==> config.mk <==
export PLATFORM = asap7
export DESIGN_NAME = alu_result_fifo
export DESIGN_NICKNAME = d
export VERILOG_FILES = /design/src/rtl/alu_result_fifo.sv
export SDC_FILE = /design/constraint.sdc
export NUM_CORES = 1
export LEC_CHECK = 0
export BUFFER_PORTS_ARGS = -buffer_cell BUFx3_ASAP7_75t_R
export CAP_MARGIN = 20
export CORE_AREA = 1 1 10.7 10.9
export CORNER = BC
export DETAILED_ROUTE_END_ITERATION = 10
export DIE_AREA = 0 0 11.7 11.9
export PLACE_DENSITY = 0.75
export SETUP_SLACK_MARGIN = 5.0
export SKIP_LAST_GASP = 1
export SYNTH_ARGS = -nofsm -noshare
export SYNTH_HDL_FRONTEND = slang
export SYNTH_SLANG_ARGS = --single-unit
==> constraint.sdc <==
# times in ps, capacitances in fF
create_clock -name clk -period 270 [get_ports clk]
set_input_delay 13.5 -clock clk [delete_from_list [all_inputs] [get_ports clk]]
set_output_delay 13.5 -clock clk [all_outputs]
set_load 0.5 [all_outputs]
==> src/rtl/alu_result_fifo.sv <==
// First-word-fall-through result buffer behind the 8-bit ALU.
// Captures result, opcode and {C,N,Z} flags per entry.
// Optional per-entry parity output when ALU_RESFIFO_PARITY_EN is defined.
module alu_result_fifo #(
    parameter int unsigned WIDTH = 8,
    parameter int unsigned DEPTH = 4,
    parameter int unsigned OPW   = 4
) (
    input  logic                       clk,
    input  logic                       rst_n,
    input  logic [WIDTH-1:0]           res_in,
    input  logic [OPW-1:0]             op_in,
    input  logic                       carry_in,
    input  logic                       in_valid,
    output logic                       in_ready,
    output logic [WIDTH-1:0]           res_out,
    output logic [OPW-1:0]             op_out,
    output logic [2:0]                 flags_out,
`ifdef ALU_RESFIFO_PARITY_EN
    output logic                       parity_out,
`endif
    output logic                       out_valid,
    input  logic                       out_ready,
    output logic [$clog2(DEPTH):0]     count,
    output logic [7:0]                 stall_cnt
);

    localparam int unsigned AW = $clog2(DEPTH);
    localparam int unsigned CW = AW + 1;

    logic [WIDTH-1:0] res_mem [DEPTH];
    logic [OPW-1:0]   op_mem  [DEPTH];
    logic [2:0]       flg_mem [DEPTH];

    logic [AW-1:0] wr_ptr_q, wr_ptr_d;
    logic [AW-1:0] rd_ptr_q, rd_ptr_d;
    logic [CW-1:0] count_q, count_d;
    logic [7:0]    stall_q, stall_d;

    logic          push, pop;
    logic [2:0]    flags_new;

    assign in_ready  = (count_q < CW'(DEPTH));
    assign out_valid = (count_q != '0);
    assign push      = in_valid && in_ready;
    assign pop       = out_valid && out_ready;
    assign count     = count_q;
    assign stall_cnt = stall_q;

    assign flags_new = {carry_in, res_in[WIDTH-1], (res_in == '0)};

    always_comb begin
        wr_ptr_d = wr_ptr_q;
        rd_ptr_d = rd_ptr_q;
        count_d  = count_q;
        stall_d  = stall_q;
        if (push) begin
            wr_ptr_d = wr_ptr_q + AW'(1);
        end
        if (pop) begin
            rd_ptr_d = rd_ptr_q + AW'(1);
        end
        unique case ({push, pop})
            2'b10:   count_d = count_q + CW'(1);
            2'b01:   count_d = count_q - CW'(1);
            default: count_d = count_q;
        endcase
        if (in_valid && !in_ready && (stall_q != 8'hFF)) begin
            stall_d = stall_q + 8'd1;
        end
    end

    always_ff @(posedge clk or negedge rst_n) begin
        if (!rst_n) begin
            wr_ptr_q <= '0;
            rd_ptr_q <= '0;
            count_q  <= '0;
            stall_q  <= '0;
        end else begin
            wr_ptr_q <= wr_ptr_d;
            rd_ptr_q <= rd_ptr_d;
            count_q  <= count_d;
            stall_q  <= stall_d;
        end
    end

    // Storage is not reset; outputs are masked by out_valid instead.
    always_ff @(posedge clk) begin
        if (push) begin
            res_mem[wr_ptr_q] <= res_in;
            op_mem[wr_ptr_q]  <= op_in;
            flg_mem[wr_ptr_q] <= flags_new;
        end
    end

    always_comb begin
        res_out   = '0;
        op_out    = '0;
        flags_out = '0;
        if (out_valid) begin
            res_out   = res_mem[rd_ptr_q];
            op_out    = op_mem[rd_ptr_q];
            flags_out = flg_mem[rd_ptr_q];
        end
    end

`ifdef ALU_RESFIFO_PARITY_EN
    logic par_mem [DEPTH];

    always_ff @(posedge clk) begin
        if (push) begin
            par_mem[wr_ptr_q] <= ^{op_in, res_in};
        end
    end

    assign parity_out = out_valid ? par_mem[rd_ptr_q] : 1'b0;
`endif

endmodule
==> out/qor.csv <==
stage;metric;value;unit
setup_path;register-to-register setup slack;81;ps
sta;Fmax;4.24;GHz
setup_path;Worst setup EP type;primary output;
place;area post-placement;54.8;um^2
detailed_routing;post-route DRC violation count;0;
detailed_routing;ratio of routed vias to standard cells;6.22;
sta;total negative slack for setup checks;0;ps
power_and_ir_drop;P per Cell Area;38300;nW/um^2
floorplan;DIE AREA;139;um^2
detailed_routing;final wirelength;860;um
synthesis;cell type contributing the most total cell area after synthesis;DFFHQNx1_ASAP7_75t_R;
setup_path;buffering stage count on the worst path with inverters included;2;
floorplan;effective utilization at floorplan;53.1;%
clock_network;number of buffers on the longest clock path;2;
global_route;Tot GR Track Use;7.90;%
hold_path;kind of path behind the tightest hold check;in -> reg;
setup_path;worst-path fanout max;17;
run;max capacitance violation total;0;
setup_path;Top delay family on crit path;flip-flops;
power_and_ir_drop;maximum vdd drop;10.1;mV
place;pre-CTS setup slack;64.3;ps
hold_path;critical hold path startpoint;out_ready;
synthesis;post-synthesis cell area;49.8;um^2
clock_network;buffer cell driving the clock tree root;BUFx2_ASAP7_75t_R;
outcome;run status;finished, final reports clean;
cells_and_area;Final Instance Area;58.9;um^2
detailed_routing;Pre-antenna DRT Iters;3;
synthesis;top cells by area in the synthesized netlist;DFFHQNx1_ASAP7_75t_R, DFFASRHQNx1_ASAP7_75t_R, NOR2x1_ASAP7_75t_R, AO21x1_ASAP7_75t_R, OA211x2_ASAP7_75t_R;
cells_and_area;layout cell share with drive strength beyond 1;34.1;%
global_route;total overflow reported by the global router;0;
sta;Setup Viol. Count Final;0;
clock_network;CTS clk-pin slew, worst paths;27;ps
setup_path;number of cells on the worst reg-to-reg path;4;
setup_path;launch instance of the worst register-to-register path;count[0]$_DFFE_PN0P_;
sta;final setup margin;34.0;ps
detailed_routing;routed len/inst;1.57;um
detailed_routing;total vias in the final route;3400;
synthesis;Yosys reg bits;71;
place;post-detailed-placement half-perimeter wirelength;546;um
hold_path;worst hold path stage count;4;
detailed_routing;Iter 0 DRT Violations;79;
global_route;wire length of the first global-routing pass;1410;um
floorplan;placeable core region;94.0;um^2
sta;clock period minus worst slack;236;ps
cells_and_area;total of fill cells in the finished design;533;
synthesis;fraction of registers with async set/reset;21.1;%
clock_network;number of buffers inserted by post-CTS setup repair;0;
sta;worst clock skew;4.08;ps
detailed_routing;antenna violation net count after detailed routing;0;
clock_network;TritonCTS clock tree;done;
synthesis;post-synthesis sequential area ratio;44.2;%
cells_and_area;area grow syn2layout;18.2;%
sta;Final Hold Violating Endpoints;0;
sta;portion of the clock cycle consumed by the worst path in the final layout;87.4;%
clock_network;CTS Sinks;71;
cells_and_area;antenna cells;0;
setup_path;sequence of cells on the critical path;INVx1 -> OR3x2 -> OA21x2 -> BUFx3;
floorplan;number of top-level design ports;45;
floorplan;Placement Rows;36;
clock_network;Num CTS Buffers;9;
setup_path;worst path arrival time;223;ps
global_route;via count of the first global-routing pass;3185;
sta;transition time at the pin with the least slew margin;98.9;ps
sta;unrepaired setup endpoints after global routing;false;
setup_path;stage delay of the slowest cell on the critical path;68;ps
setup_path;required time of the critical path;257;ps
power_and_ir_drop;total leakage power;0.0338;uW
synthesis;total number of yosys warnings;1;
synthesis;proportion of netlist area held by the largest area contributor;32.8;%
power_and_ir_drop;Power Total;2260;uW
sta;normalized max-slew margin;69.1;%
floorplan;vertical die dimension;11.9;um
synthesis;primary flip-flop cell chosen by synthesis mapping;DFFHQNx1_ASAP7_75t_R;
floorplan;die span in x;11.7;um
setup_path;critical-path cell with the highest stage delay;DFFASRHQNx1_ASAP7_75t_R;
cells_and_area;Total Nets Final;488;
synthesis;number of library cell types mapped by synthesis;33;
hold_path;hold worst-path end;rd_ptr_q[1]$_DFFE_PN0P_;
synthesis;mean instance size in the synthesized netlist;0.128;um^2
synthesis;cell count after synthesis;389;
cells_and_area;final standard cell utilization of the core;62.7;%
clock_network;clock network latency to the later pin of the worst-skew pair;47;ps
setup_path;Setup CP Type;reg -> out;
place;Placer Congestion;0.541;
setup_path;Crit Reg-Reg Endpoint;rd_ptr_q[1]$_DFFE_PN0P_;
place;Port Buffer Count;44;
sta;fin. max-slew vios;0;
setup_path;Critical Path Source Type;flip-flop;
global_route;maximum number of pins on one net before global-route repair;56;
clock_network;number of levels in the clock H-tree;3;
[synthesized netlist by cell type, types with 3 or more instances]
cell                     count
OR3x1_ASAP7_75t_R            4
XNOR2x2_ASAP7_75t_R          4
DFFHQNx1_ASAP7_75t_R        56
INVx1_ASAP7_75t_R           48
NOR2x1_ASAP7_75t_R          59
OA21x2_ASAP7_75t_R          19
BUFx2_ASAP7_75t_R           14
OAI21x1_ASAP7_75t_R          4
AND4x1_ASAP7_75t_R           5
OR4x1_ASAP7_75t_R            5
AND3x1_ASAP7_75t_R           3
BUFx3_ASAP7_75t_R           10
NAND2x1_ASAP7_75t_R         34
OA211x2_ASAP7_75t_R         30
DFFASRHQNx1_ASAP7_75t_R     15
AO21x1_ASAP7_75t_R          58
[flip-flops by register name, indices dropped and copies added, names as in the netlist]
register	flops
res_mem	28
count	3
stall_cnt	8
op_mem	16
flg_mem	12
wr_ptr_q	2
rd_ptr_q	2
[how the worst max path moves through the flow]
stage | start | to | slack, ps | cells after the start
floorplan | stall_cnt[1]$_DFFE_PN0P_ | stall_cnt[6]$_DFFE_PN0P_ | 99 | 4
global placement | count[0]$_DFFE_PN0P_ | rd_ptr_q[1]$_DFFE_PN0P_ | 69 | 4
detailed placement | count[0]$_DFFE_PN0P_ | rd_ptr_q[1]$_DFFE_PN0P_ | 64 | 4
CTS | count[0]$_DFFE_PN0P_ | res_out[7] | 16 | 4
global route | count[0]$_DFFE_PN0P_ | res_out[7] | 23 | 4
finish | count[0]$_DFFE_PN0P_ | res_out[7] | 34 | 4
[timing repair]
action,4_1_cts,5_1_grt
gates resized for setup,0,1
setup endpoints to repair,0,2
hold buffers,32,1
hold endpoints to repair,70,1
[power breakdown]
part	internal, uW	switching [uW]	total, uW
logic	642	392	1030
registers	760	181	942
clock network	135	148	283
[placed cells by master (no fill, tap or decap), types with 2 or more instances in the layout]
master	count
AO21x1_ASAP7_75t_R	58
AND4x1_ASAP7_75t_R	5
XNOR2x2_ASAP7_75t_R	4
AND2x2_ASAP7_75t_R	2
DFFASRHQNx1_ASAP7_75t_R	15
OA21x2_ASAP7_75t_R	19
NOR2x1_ASAP7_75t_R	59
DFFHQNx1_ASAP7_75t_R	56
OR3x1_ASAP7_75t_R	3
AND3x1_ASAP7_75t_R	3
INVx1_ASAP7_75t_R	48
BUFx3_ASAP7_75t_R	50
NAND2x1_ASAP7_75t_R	34
AO221x1_ASAP7_75t_R	2
OR2x2_ASAP7_75t_R	2
OAI21x1_ASAP7_75t_R	4
OR3x2_ASAP7_75t_R	3
INVx3_ASAP7_75t_R	2
OR4x1_ASAP7_75t_R	5
OA211x2_ASAP7_75t_R	30
BUFx2_ASAP7_75t_R	42
TIEHIx1_ASAP7_75t_R	15
[layout make-up]
| cell class | instances | area, um^2 | share of cell area (%) |
|---|---|---|---|
| tie cells | 15 | 0.656 | 1.11 |
| flip-flops and latches | 71 | 22.0 | 37.4 |
| repair buffers | 84 | 6.93 | 11.8 |
| well taps | 72 | 2.10 | 3.56 |
| clock buffers | 12 | 1.44 | 2.45 |
| multi-input cells | 241 | 23.4 | 39.7 |
| inverters | 49 | 2.16 | 3.66 |
| clock inverters | 3 | 0.262 | 0.445 |
[logic make-up (layout without fill, tap and decap cells)]
| kind of cell | after synthesis | count (layout) | share of synthesized area [%] |
|---|---|---|---|
| and+or+nand+nor | 120 | 120 | 21.8 |
| AOI/OAI and AO/OA | 116 | 116 | 23.4 |
| buffers and inverters | 76 | 148 | 8.89 |
| DFF | 71 | 71 | 44.2 |
| xor gates and xnor gates | 5 | 5 | 1.64 |
| other | 1 | 15 | 0.0877 |
[stage by stage]
stage	hold WS (ps)	instances
after global placement	17.5	499
after floorplan	-3.40	403
after detailed placement	17.6	499
after CTS	1.10	546
final	2.37	547
after global routing	0.276	547
[per-layer routing]
metal | part of all wire (%) | wire [um] | global-route usage (%) | up-vias
M1 | - | - | - | 1427
M4 | 7.4 | 64 | 2.00 | 35
M5 | 3.6 | 31 | 3.17 | 0
M7 | 0 | 0 | 0 | -
M2 | 40 | 348 | 18.2 | 1774
M3 | 48 | 415 | 15.4 | 164
M6 | 0 | 0 | 0 | 0
[worst register-to-register path: stages (launching register included)]
cell and delay (ps):
DFFASRHQNx1_ASAP7_75t_R 68, INVx1_ASAP7_75t_R 24, OR3x2_ASAP7_75t_R 36, AND3x1_ASAP7_75t_R 30
XNOR2x1_ASAP7_75t_R 18
Power figures use the tool's default switching activity.
